### config.mk
export PLATFORM = ihp-sg13g2
export DESIGN_NAME = fetch_unit
export DESIGN_NICKNAME = d
export VERILOG_FILES = /design/src/rtl/fetch_unit_pkg.sv /design/src/rtl/fetch_unit_next_pc_logic.sv /design/src/rtl/fetch_unit.sv
export SDC_FILE = /design/constraint.sdc
export NUM_CORES = 1
export LEC_CHECK = 0
export ABC_AREA = 0
export BUFFER_PORTS_ARGS = -buffer_cell sg13g2_buf_2
export CORE_MARGIN = 20
export CORE_UTILIZATION = 39
export CTS_CLUSTER_DIAMETER = 50
export DETAILED_ROUTE_END_ITERATION = 8
export PLACE_DENSITY_LB_ADDON = 0.05
export SLEW_MARGIN = 15
export SYNTH_ARGS = -nofsm -noshare
export SYNTH_HDL_FRONTEND = slang
export SYNTH_HIERARCHICAL = 1
export SYNTH_SLANG_ARGS = --single-unit
### constraint.sdc
create_clock -name CLK -period 6.1 [get_ports CLK]
set_clock_uncertainty 0.2 [all_clocks]
set_input_delay 0 -clock CLK [delete_from_list [all_inputs] [get_ports CLK]]
set_output_delay 0 -clock CLK [all_outputs]
set_load 0.005 [all_outputs]
### src/rtl/fetch_unit_pkg.sv
// Shared types and constants for the instruction-fetch stage.
package fetch_unit_pkg;

  typedef enum logic [1:0] {
    IDLE  = 2'b00,
    FETCH = 2'b01,
    ISSUE = 2'b10,
    HALT  = 2'b11
  } fetch_state_e;

  localparam logic [1:0] PCSRC_SEQ    = 2'b00;
  localparam logic [1:0] PCSRC_BRANCH = 2'b01;
  localparam logic [1:0] PCSRC_JUMP   = 2'b10;

  localparam logic [31:0] RESET_PC_DEFAULT = 32'h0000_0000;

  // Instruction field bit positions (MIPS R/I/J formats).
  localparam int OP_HI   = 31;
  localparam int OP_LO   = 26;
  localparam int RS_HI   = 25;
  localparam int RS_LO   = 21;
  localparam int RT_HI   = 20;
  localparam int RT_LO   = 16;
  localparam int RD_HI   = 15;
  localparam int RD_LO   = 11;
  localparam int SA_HI   = 10;
  localparam int SA_LO   = 6;
  localparam int FUNC_HI = 5;
  localparam int FUNC_LO = 0;
  localparam int IMM_HI  = 15;
  localparam int IMM_LO  = 0;
  localparam int TGT_HI  = 25;
  localparam int TGT_LO  = 0;

endpackage

### src/rtl/fetch_unit_next_pc_logic.sv
// Combinational next-PC selection: sequential, PC-relative branch, or region jump.
module next_pc_logic
  import fetch_unit_pkg::*;
(
  input  logic [31:0] pc,
  input  logic [1:0]  PCSrc,
  input  logic [31:0] imm_ext,
  input  logic [25:0] target26,
  output logic [31:0] pc_plus4,
  output logic [31:0] next_pc
);

  logic signed [31:0] br_off;
  logic        [31:0] br_target;
  logic        [31:0] jmp_target;

  assign pc_plus4   = pc + 32'd4;
  // Word offset scaled to bytes; the top two bits of imm_ext fall off, modulo 2^32.
  assign br_off     = signed'(imm_ext) <<< 2;
  assign br_target  = pc_plus4 + unsigned'(br_off);
  assign jmp_target = {pc_plus4[31:28], target26, 2'b00};

  always_comb begin
    next_pc = pc_plus4;
    case (PCSrc)
      PCSRC_BRANCH: next_pc = br_target;
      PCSRC_JUMP:   next_pc = jmp_target;
      default:      next_pc = pc_plus4;
    endcase
  end

endmodule

### src/rtl/fetch_unit.sv
// Fetch stage: owns the PC, fetches via req/ack, holds the instruction register.
module fetch_unit
  import fetch_unit_pkg::*;
#(
  parameter logic [31:0] RESET_PC = RESET_PC_DEFAULT
) (
  input  logic        CLK,
  input  logic        Reset,
  input  logic        PCWre,
  input  logic [1:0]  PCSrc,
  input  logic [31:0] imm_ext,
  input  logic        step,
  output logic        imem_req,
  output logic [31:0] imem_addr,
  input  logic [31:0] imem_rdata,
  input  logic        imem_ack,
  output logic [31:0] pc,
  output logic [31:0] pc_plus4,
  output logic [31:0] instr,
  output logic [5:0]  op,
  output logic [4:0]  rs,
  output logic [4:0]  rt,
  output logic [4:0]  rd,
  output logic [4:0]  sa,
  output logic [5:0]  func,
  output logic [15:0] imm16,
  output logic [25:0] target26,
  output logic        instr_valid,
  output logic        halted
);

  // Low bits forced clear so a misaligned parameter cannot leak into pc[1:0].
  localparam logic [31:0] RESET_PC_ALIGNED = {RESET_PC[31:2], 2'b00};

  fetch_state_e state_q, state_d;
  logic [31:0]  pc_q, pc_d;
  logic [31:0]  instr_q, instr_d;
  logic         req_q, req_d;
  logic         valid_q, valid_d;
  logic         halted_q, halted_d;
  logic [31:0]  next_pc;

  next_pc_logic u_next_pc (
    .pc       (pc_q),
    .PCSrc    (PCSrc),
    .imm_ext  (imm_ext),
    .target26 (instr_q[TGT_HI:TGT_LO]),
    .pc_plus4 (pc_plus4),
    .next_pc  (next_pc)
  );

  always_ff @(posedge CLK) begin
    if (Reset) begin
      state_q  <= IDLE;
      pc_q     <= RESET_PC_ALIGNED;
      instr_q  <= 32'd0;
      req_q    <= 1'b0;
      valid_q  <= 1'b0;
      halted_q <= 1'b0;
    end else begin
      state_q  <= state_d;
      pc_q     <= pc_d;
      instr_q  <= instr_d;
      req_q    <= req_d;
      valid_q  <= valid_d;
      halted_q <= halted_d;
    end
  end

  always_comb begin
    state_d  = state_q;
    pc_d     = pc_q;
    instr_d  = instr_q;
    req_d    = req_q;
    valid_d  = valid_q;
    halted_d = halted_q;
    case (state_q)
      IDLE: begin
        state_d = FETCH;
        req_d   = 1'b1;
      end
      FETCH: begin
        // A coincident step is dropped: the instruction has not been issued yet.
        if (imem_ack) begin
          instr_d = imem_rdata;
          req_d   = 1'b0;
          valid_d = 1'b1;
          state_d = ISSUE;
        end
      end
      ISSUE: begin
        if (step) begin
          valid_d = 1'b0;
          if (PCWre) begin
            pc_d    = next_pc;
            req_d   = 1'b1;
            state_d = FETCH;
          end else begin
            halted_d = 1'b1;
            state_d  = HALT;
          end
        end
      end
      HALT: begin
        req_d = 1'b0;
      end
      default: begin
        state_d = IDLE;
        req_d   = 1'b0;
      end
    endcase
  end

  assign imem_req    = req_q;
  assign imem_addr   = pc_q;
  assign pc          = pc_q;
  assign instr       = instr_q;
  assign instr_valid = valid_q;
  assign halted      = halted_q;

  assign op       = instr_q[OP_HI:OP_LO];
  assign rs       = instr_q[RS_HI:RS_LO];
  assign rt       = instr_q[RT_HI:RT_LO];
  assign rd       = instr_q[RD_HI:RD_LO];
  assign sa       = instr_q[SA_HI:SA_LO];
  assign func     = instr_q[FUNC_HI:FUNC_LO];
  assign imm16    = instr_q[IMM_HI:IMM_LO];
  assign target26 = instr_q[TGT_HI:TGT_LO];

endmodule

==> results.toml, run 1 <==
[floorplanning]
die_y_um = 220.3
n_tap_cell = 0
num_io_pins = 276
chipWidth_um = 220.3
start_util_pct = 40.49
dieArea_um2 = 48520
rows = 46
core_area_um2 = 31300

[setup_path]
start_kind = "flop"
cp_slowest_cell = "nor4_2"
critical_path.max_stage_delay_ns = 0.43
endpoint_kind = "flop"
crit_required_ns = 6.08
crit_buf_inv = 0
critical_path_class = "flop to flop"
worst_path_most_repeated_cell = "nand2_1"
crit_arrival_ns = 4.06
cp_cell_sequence = "nand4_1 > nor4_2 > nand4_1 > nor4_2 > nand2_1 > nor2_1 > nand2_1 > xnor2_1 > nand2_1 > or3_1 > a22oi_1 > a21oi_2 > a21oi_1 > mux2_1 > a22oi_1 > nor2b_1 > mux2_1"
critPathTopFamily = "simple AND/OR/NAND/NOR gates"
crit_fanout = 8

[yosys]
synth.yosys.seq_area_share_pct = 26.67
synthFlopType = "dfrbpq_1"
avgSynthCellArea_um2 = 13.24
synthDistinctLibCells = 39
syn_area_um2 = 12670
synthTopCellsByArea = "dfrbpq_1, mux2_1, buf_1"
synth.most_common_cell = "buf_1"
synth_area_leader_cell = "dfrbpq_1"
synthTopCellsByCount = "buf_1, nor2b_1, mux2_1, nor2_1"
netlist_instances = 957
ys.warnings.count = 4
synth.top_cell.area_share_pct = 26.67
yosys_register_bits = 69

[timing]
rsz0062_at_grt = "no"
slew_headroom_pct = 82.85
worst_slew_pin_slew_ns = 0.4300
min_period_ns = 4.077
finalCritPeriodShare_pct = 66.83
timing.fmax_ghz = 0.2453
tns_ns = 0
drv_slew = 0
finalHoldWorstSlack_ns = 0.03170
drv_fanout = 1
finalSetupViolCount = 0
final_hold_viol_count = 0

[clocking]
clock_latency_ns = 0.30
hold_buffers = 43
numCtsBuffers = 17
cts_max_level = 4
cts_setup_buffers = 0
clkTransAtPathRegs_ns = 0.03
clkSinkCount = 69
cts_resized = 0
clk_path_buf_depth = 2
cts_root_buf = "buf_8"
cts_tree = "built"

[outcome]
status = "finished, violations left"
failed_checks = "fanout limit"

[route]
final_antenna_net_count = 0
drtIter0Drc = 275
via_per_inst = 5.387
drc = 0
vias = 6787
drt-total-wl_mm = 33.13
wl_per_cell_um = 26.29
firstDrtPassIters = 4

[global_routing]
grt_pass1_wl_mm = 49.22
groute.usage.overall_pct = 8.888
antenna_found_initial = 0
grt_max_degree = 17
first_global_vias = 7023
overflow = 0

[power_and_ir_drop]
powerDensity_nw_per_um2 = 87.25
leakage_nw = 1040
vdd_drop_max_v = 0.001325
total_power_mw = 1.403

[final_layout]
final-instance-count-excl-fill = 1260
nNetsFinal = 1322
diodes = 0
area_growth_pct = 26.89
layout-drive-gt1-share_pct = 23.97
fin_area_um2 = 16080

[placed_design]
dp.cells = 1189
portBuffers = 273
gp_congestion = 0.6043
place_hpwl_mm = 26.85
placed_area_um2 = 14570

[min_path]
hp-class = "input port to flop"

[run]
drv_cap = 0
-- power by group --
part	switching (mW)	total [mW]	internal, mW
clock	0.175	0.573	0.398
sequential	0.0122	0.643	0.631
combinational	0.0834	0.187	0.103
total	0.271	1.40	1.13
-- metal layers --
layer,wire [um],up-vias,track usage [%],share of wire (%)
Metal3,15760,72,15.20,48
Metal5,0,-,0,0
Metal1,-,3678,-,-
Metal2,16940,3037,20.88,51
Metal4,423,0,0.07309,1.3
-- sequential cells by signal, indices dropped and copies added, names as in the netlist --
name,count
halted,1
imem_addr,32
imem_req,1
instr,32
instr_valid,1
state_q,2
-- cells in the final DEF (no fill, tap or decap), types with 2 or more instances in the layout --
cell type / count
buf_2: 273
nor2b_1: 102
mux2_1: 91
nor2_1: 88
dfrbpq_1: 69
tiehi: 69
xnor2_1: 69
buf_1: 67
a21oi_1: 60
o21ai_1: 54
nand2_1: 49
inv_1: 46
dlygate4sd3_1: 43
a221oi_1: 22
buf_16: 16
xor2_1: 16
nand3_1: 16
and2_1: 15
nor3_1: 13
nand4_1: 12
a22oi_1: 11
nor4_1: 8
a21o_1: 7
or2_1: 7
nand2b_1: 6
and3_1: 6
nand3b_1: 5
nor4_2: 4
or4_1: 3
mux2_2: 2
and4_1: 2
or3_1: 2
-- cells by family (layout without fill, tap and decap cells) --
kind of cell           after synthesis  in the layout  share of synthesized area (%)
AND/OR/NAND/NOR                    341            341                          23.79
buffers and inverters              213            448                          13.96
AO/OA/AOI/OAI                      155            155                          12.44
multiplexers                        93             93                          13.34
XOR/XNOR                            85             85                          9.735
flip-flops                          69             69                          26.67
other                                1             69                        0.05727
-- metrics by stage --
stage,setup slack (ns),utilization [%]
6_report,2.023,51.38
5_1_grt,1.573,51.38
4_1_cts,2.043,51.38
3_5_place_dp,2.048,46.55
3_3_place_gp,2.133,46.55
2_1_floorplan,2.870,-
-- worst register-to-register path: stages (launching register included) --
cell and delay, ns:
dfrbpq_1 0.27, nand4_1 0.29, nor4_2 0.43, nand4_1 0.41, nor4_2 0.37, nand2_1 0.18, nor2_1 0.16, nand2_1 0.10
xnor2_1 0.27, nand2_1 0.10, or3_1 0.20, a22oi_1 0.17, a21oi_2 0.18, a21oi_1 0.12, mux2_1 0.18, a22oi_1 0.11
nor2b_1 0.12, mux2_1 0.10
-- final cells by class --
class                   instances  area [um^2]
clock inverters                11        59.88
flip-flops and latches         69         3380
fillers                      1904        15220
tie cells                      69        500.8
multi-input cells             674         7517
clock buffers                  17        749.3
repair buffers                383         3665
inverters                      37        208.7
-- path summary, 6_finish.rpt --
kind / start / to / slack (ns) / cells past startpoint
worst max-delay path: imem_addr[5] / imem_addr[31] / 2.02 / 17
worst min-delay path: imm_ext[0] / imem_addr[2] / 0.03 / 6
worst max register to register: imem_addr[5] / imem_addr[31] / 2.02 / 17
worst min register to register: imem_req / imem_req / 0.13 / 2
(Power assumes the default switching activity.)
==> run 2: changes to the inputs <==
- ABC_AREA: 0 -> 1
- clock period: 6.1 -> 3.4 ns (I/O delays scaled with it)
==> run 2 against run 1 <==
  * The run ends with fanout limit, setup timing unresolved
  * Synthesized cell count fell by 11%
  * Largest cell class is now non-clock buffers
  * Die area decreased by 18%
  * Clock power grew 78%
  * Wire length fell by 6.1%
  * Sequential cell count did not move
  * Hold slack lost 0.0028 ns
  * Sequential power rose by 85%
  * Fmax up 14%
  * Final area up 1.1%
  * Critical path depth increased by 25
  * Clock-buffer cell count unchanged
  * Power is 91% higher
==> results.toml, run 2 <==
[outcome]
status = "finished, violations left"
failed_checks = "fanout limit, setup timing"

[final_layout]
final-instance-count-excl-fill = 1432
area_growth_pct = 63.73
layout-drive-gt1-share_pct = 28.77
final_cell_mix = "buf_2, buf_1, inv_1, dlygate4sd3_1, o21ai_1"
diodes = 0
nNetsFinal = 1494
mostFrequentLayoutCell = "buf_2"
post-route-util_pct = 65.85

[yosys]
yosys_register_bits = 69
synth_compound_area_share_pct = 19.37
synthTopCellsByCount = "inv_1, buf_1, o21ai_1, a21oi_1, nand2_1"
synthSimpleGateAreaFrac_pct = 21.76
synthXorXnorAreaFrac_pct = 4.969
synthTopCellsByArea = "dfrbpq_1, buf_1, o21ai_1"
synth_comb_area_leader = "simple AND/OR/NAND/NOR gates"
ys.warnings.count = 4
synthFlopType = "dfrbpq_1"
synth.most_common_cell = "inv_1"
synth.yosys.seq_area_share_pct = 34.03
synth.top_cell.area_share_pct = 34.03
synth_mux_area_share_pct = 0
netlist_instances = 856
synth_area_leader_cell = "dfrbpq_1"
avgSynthCellArea_um2 = 11.60
syn_area_um2 = 9934
synthDistinctLibCells = 28

[global_routing]
groute.usage.overall_pct = 10.16
overflow = 0
grt_pass1_wl_mm = 46.09
antenna_found_initial = 0
grt_max_degree = 17
first_global_vias = 6879

[setup_path]
crit_required_ns = 3.38
crit_fanout = 3
endpoint_kind = "flop"
start_kind = "flop"
critical_path.max_stage_delay_ns = 0.19
cp_slowest_cell = "dfrbpq_2"
critical_path_class = "flop to flop"
crit_arrival_ns = 3.54
worst_path_most_repeated_cell = "buf_1"

[timing]
final_hold_viol_count = 0
finalSetupViolCount = 6
timing.fmax_ghz = 0.2807
worst_slew_pin_slew_ns = 0.3866
drv_slew = 0
finalCritPeriodShare_pct = 104.8
drv_fanout = 1
slew_headroom_pct = 84.58
rsz0062_at_grt = "yes"
tns_ns = -0.4920
setup_ws_ns = -0.1620
min_period_ns = 3.562

[run]
drv_cap = 0

[route]
drtIter0Drc = 298
via_per_inst = 4.777
dr_wl_metal3_mm = 13.41
wl_per_cell_um = 21.72
drt-total-wl_mm = 31.11
vias = 6841
drc = 0
metal2Wirelength_mm = 16.72
firstDrtPassIters = 4
wl_metal4_um = 979
final_antenna_net_count = 0

[clocking]
cts_root_buf = "buf_8"
cts_tree = "built"
cts_max_level = 4
clkSinkCount = 69
clk_path_buf_depth = 2
clkTransAtPathRegs_ns = 0.03
numCtsBuffers = 17
clock_latency_ns = 0.31

[floorplanning]
num_io_pins = 276
chipWidth_um = 199.6
die_y_um = 199.6
core_area_um2 = 24700
n_tap_cell = 0
rows = 41
start_util_pct = 40.22
dieArea_um2 = 39840

[power_and_ir_drop]
pwr-share-clk_pct = 38.0
powerDensity_nw_per_um2 = 164.9
leakage_nw = 650.8
power_frac_comb_pct = 17.5
power_switching_mw = 0.5582
p_sw_share_pct = 20.81
vdd_drop_max_v = 0.002675
cellInternalPower_mw = 2.124
seqPwrFrac_pct = 44.5

[placed_design]
gp_congestion = 0.5988
dp_slack_ns = -0.2110
portBuffers = 273
dp.cells = 1123
place_hpwl_mm = 22.25

[min_path]
hp-class = "input port to flop"
run 2: changes by cell type after synthesis, sizes merged, moves of 10 or more:
cell / delta
inv: +111
mux2: -93
nor2b: -82
nand2: +53
xnor2: -46
buf: -38
o21ai: +38
a21oi: +28
a221oi: -22
a22oi: +15
and2: -13
nor4: -12
nand4: -10
run 2: power by group through the flow:
stage               clock [mW]  sequential, mW  combinational [mW]
floorplan                    0            1.19               0.200
detailed placement           0            1.20               0.335
global route              1.07            1.20               0.518
global placement             0            1.20               0.334
finish                    1.02            1.19               0.469
CTS                       1.04            1.19               0.450
run 2: per-layer routing:
metal | GRT usage (%) | share of wire (%) | up-vias
Metal1 | - | - | 3714
Metal2 | 25.56 | 54 | 2967
Metal3 | 15.74 | 43 | 160
Metal4 | 0.4828 | 3.1 | 0
Metal5 | 0 | 0 | -
run 2: cell type report:
class / instances / area, um^2
Timing Repair Buffer: 618 / 5946
Inverter: 148 / 818.3
Clock inverter: 11 / 59.88
Fill cell: 1327 / 8433
Clock buffer: 17 / 749.3
Multi-Input combinational cell: 500 / 4806
Sequential cell: 69 / 3384
Tie cell: 69 / 500.8
run 2: repair_timing:
item | CTS | global route
setup buffers | 198 | 46
pin swaps | 23 | 44
endpoints found under the hold margin | 69 | 2
hold buffers | 91 | 2
gates resized for setup | 23 | 68
setup endpoints to repair | 5 | 20
run 2: critical path, delay by kind of cell (launching register included):
family / cells / cell delay, ns
flip-flops: 1 / 0.19
XOR/XNOR: 1 / 0.14
buffers and inverters: 34 / 2.33
AND/OR/NAND/NOR: 5 / 0.40
AO/OA/AOI/OAI: 2 / 0.18
run 2: worst paths after layout:
path,from,endpoint,slack [ns],cells past startpoint
worst max-delay path,imem_addr[3],imem_addr[5],-0.16,42
worst min-delay path,imm_ext[8],imem_addr[10],0.03,9
worst max register to register,imem_addr[3],imem_addr[5],-0.16,42
worst min register to register,instr[29],instr[29],0.15,2
run 2: logic make-up (layout without fill, tap and decap cells):
| kind of cell | after synthesis | count (layout) |
|---|---|---|
| AO/OA/AOI/OAI | 207 | 207 |
| XOR/XNOR | 34 | 34 |
| buffers and inverters | 286 | 794 |
| flip-flops | 69 | 69 |
| other | 1 | 69 |
| AND/OR/NAND/NOR | 259 | 259 |
run 2: through the flow:
stage	power (mW)	hold slack [ns]	cell area, um^2
finish	2.682	0.02891	16260
global route	2.791	0.008561	16260
CTS	2.682	0.007507	16030
detailed placement	1.538	-0.04185	12220
global placement	1.536	-0.04427	12220
floorplan	1.394	-0.1473	10430
==> run 3: changes to the inputs <==
- CORE_MARGIN: 20 -> 17
- SYNTH_HIERARCHICAL: 1 -> default
==> run 3 against run 2 <==
  * The flow finishes with violations (fanout limit)
  * Clock power is essentially flat
  * Largest power group unchanged
  * Critical endpoint is now imem_addr[31]
  * Final cell count shrank 15%
  * Synthesized area shrank 4.4%
  * Final area shrank 10%
  * Highest routed layer unchanged
  * Power shrank 3.9%
  * First-iteration DRC count shrank 7.4%
  * Sequential cell count shrank 2
==> results.toml, run 3 <==
[yosys]
synth.most_common_cell = "buf_1"
syn_area_um2 = 9493
synthTopCellsByCount = "buf_1, inv_1, nand2_1, a21oi_1, dfrbpq_1"
synthFlopType = "dfrbpq_1"
synthDistinctLibCells = 30
ys.warnings.count = 1
synthTopCellsByArea = "dfrbpq_1, buf_1, a21oi_1"
synth.yosys.seq_area_share_pct = 34.58
avgSynthCellArea_um2 = 11.91
yosys_register_bits = 67
synth_area_leader_cell = "dfrbpq_1"
netlist_instances = 797
synth.top_cell.area_share_pct = 34.58

[floorplanning]
rows = 40
dieArea_um2 = 36110
start_util_pct = 40.37
n_tap_cell = 0
num_io_pins = 276
core_area_um2 = 23510
chipWidth_um = 190.0
die_y_um = 190.0

[timing]
drv_fanout = 1
min_period_ns = 3.382
drv_slew = 0
finalSetupViolCount = 0
tns_ns = 0
slew_headroom_pct = 78.88
finalCritPeriodShare_pct = 99.48
timing.fmax_ghz = 0.2957
final_hold_viol_count = 0
finalHoldWorstSlack_ns = 0.01100
worst_slew_pin_slew_ns = 0.5295
rsz0062_at_grt = "yes"

[global_routing]
first_global_vias = 6252
antenna_found_initial = 0
overflow = 0
grt_pass1_wl_mm = 42.11
groute.usage.overall_pct = 10.12
grt_max_degree = 17

[route]
drc = 0
wl_per_cell_um = 22.69
firstDrtPassIters = 5
final_antenna_net_count = 0
drt-total-wl_mm = 27.69
vias = 6087
via_per_inst = 4.989
drtIter0Drc = 276

[setup_path]
cp_slowest_cell = "dfrbpq_1"
crit_required_ns = 3.38
endpoint_kind = "flop"
critical_path_class = "flop to flop"
start_kind = "flop"
crit_arrival_ns = 3.36
critPathTopFamily = "simple AND/OR/NAND/NOR gates"
crit_buf_inv = 0
worst_path_most_repeated_cell = "nor2_2"
crit_fanout = 3
critical_path.max_stage_delay_ns = 0.18

[final_layout]
layout-drive-gt1-share_pct = 28.36
mostFrequentLayoutCell = "buf_2"
nNetsFinal = 1280
largest_register_ffs = 32
area_growth_pct = 53.42
num-fill-cells = 1331
post-route-util_pct = 61.94
diodes = 0
final-instance-count-excl-fill = 1220
final_cell_mix = "buf_2, inv_1, buf_1, dlygate4sd3_1, nand2_1"

[power_and_ir_drop]
pwr-share-clk_pct = 39.8
cellInternalPower_mw = 2.048
power_switching_mw = 0.5285
vdd_drop_max_v = 0.004297
leakage_nw = 657.3
seqPwrFrac_pct = 44.9
powerDensity_nw_per_um2 = 177.0
power_frac_comb_pct = 15.3
p_sw_share_pct = 20.51

[placed_design]
gp_congestion = 0.5985
portBuffers = 267
dp.cells = 1052
place_hpwl_mm = 21.79

[clocking]
numCtsBuffers = 17
cts_tree = "built"
cts_root_buf = "buf_8"
clkTransAtPathRegs_ns = 0.03
clock_latency_ns = 0.30
clk_path_buf_depth = 2
cts_max_level = 4
clkSinkCount = 67

[run]
drv_cap = 0

[min_path]
hp-class = "input port to flop"

[outcome]
failed_checks = "fanout limit"
status = "finished, violations left"
## run 3: cell types whose count changed after synthesis, sizes merged, moves of 11 or more
cell	before	now
o21ai	92	54
a22oi	26	1
a221oi	0	45
a21oi	89	78
nand3b	4	16
nor2	83	65
inv	148	126
## run 3: cells by family (layout without fill, tap and decap cells)
kind of cell / after synthesis / count (layout) / share of synthesized area (%)
buffers and inverters: 264 / 616 / 18.00
AND/OR/NAND/NOR: 259 / 259 / 23.49
AO/OA/AOI/OAI: 179 / 179 / 19.80
flip-flops: 67 / 67 / 34.58
XOR/XNOR: 26 / 26 / 3.976
other: 2 / 73 / 0.1529
## run 3: layout make-up
type | count | area [um^2] | share of cell area, %
repair buffers | 460 | 4676 | 32.10
multi-input cells | 464 | 4560 | 31.31
flip-flops and latches | 67 | 3286 | 22.56
clock buffers | 17 | 749.3 | 5.145
inverters | 126 | 693.1 | 4.759
tie cells | 73 | 529.8 | 3.638
clock inverters | 13 | 70.76 | 0.4859
## run 3: metrics by stage
step	setup slack (ns)	total power, mW	area (um^2)
after floorplan	0.07201	1.335	10010
after global placement	0.06742	1.478	11820
after detailed placement	0.02093	1.481	11820
after CTS	0.001131	2.584	14140
after global routing	-0.3256	2.687	14560
final	0.01771	2.577	14560
## run 3: what timing repair did
action | 4_1_cts | 5_1_grt
hold endpoints to repair | 67 | 0
hold buffers | 92 | 0
setup buffers | 0 | 46
endpoints found under the setup margin | 0 | 10
resized for setup | 0 | 26
## run 3: layer usage
layer | wire length [um] | share of wire (%) | GRT usage [%]
Metal2 | 14820 | 54 | 24.80
Metal3 | 12390 | 45 | 16.52
Metal4 | 479 | 1.7 | 0.04930
Metal5 | 0 | 0 | 0
## run 3: worst paths after layout
check                     from             to  slack (ns)  cells after the start
setup / recovery  imem_addr[4]  imem_addr[31]        0.02                     30
hold / removal        PCSrc[0]   imem_addr[6]        0.01                      7
setup reg to reg  imem_addr[4]  imem_addr[31]        0.02                     30
hold reg to reg      instr[28]      instr[28]        0.10                      2
## run 3: worst min-delay path, cell delays in order
cell and delay (ns):
buf_2 0.06, inv_1 0.04, nor2_1 0.09, inv_1 0.13
a21oi_1 0.06, o21ai_1 0.04, a221oi_1 0.06
## run 3: power groups by stage
stage / logic (mW) / clock network (mW) / registers, mW
3_5_place_dp: 0.314 / 0 / 1.17
3_3_place_gp: 0.312 / 0 / 1.17
4_1_cts: 0.384 / 1.04 / 1.16
6_report: 0.394 / 1.03 / 1.16
2_1_floorplan: 0.178 / 0 / 1.16
5_1_grt: 0.435 / 1.09 / 1.16
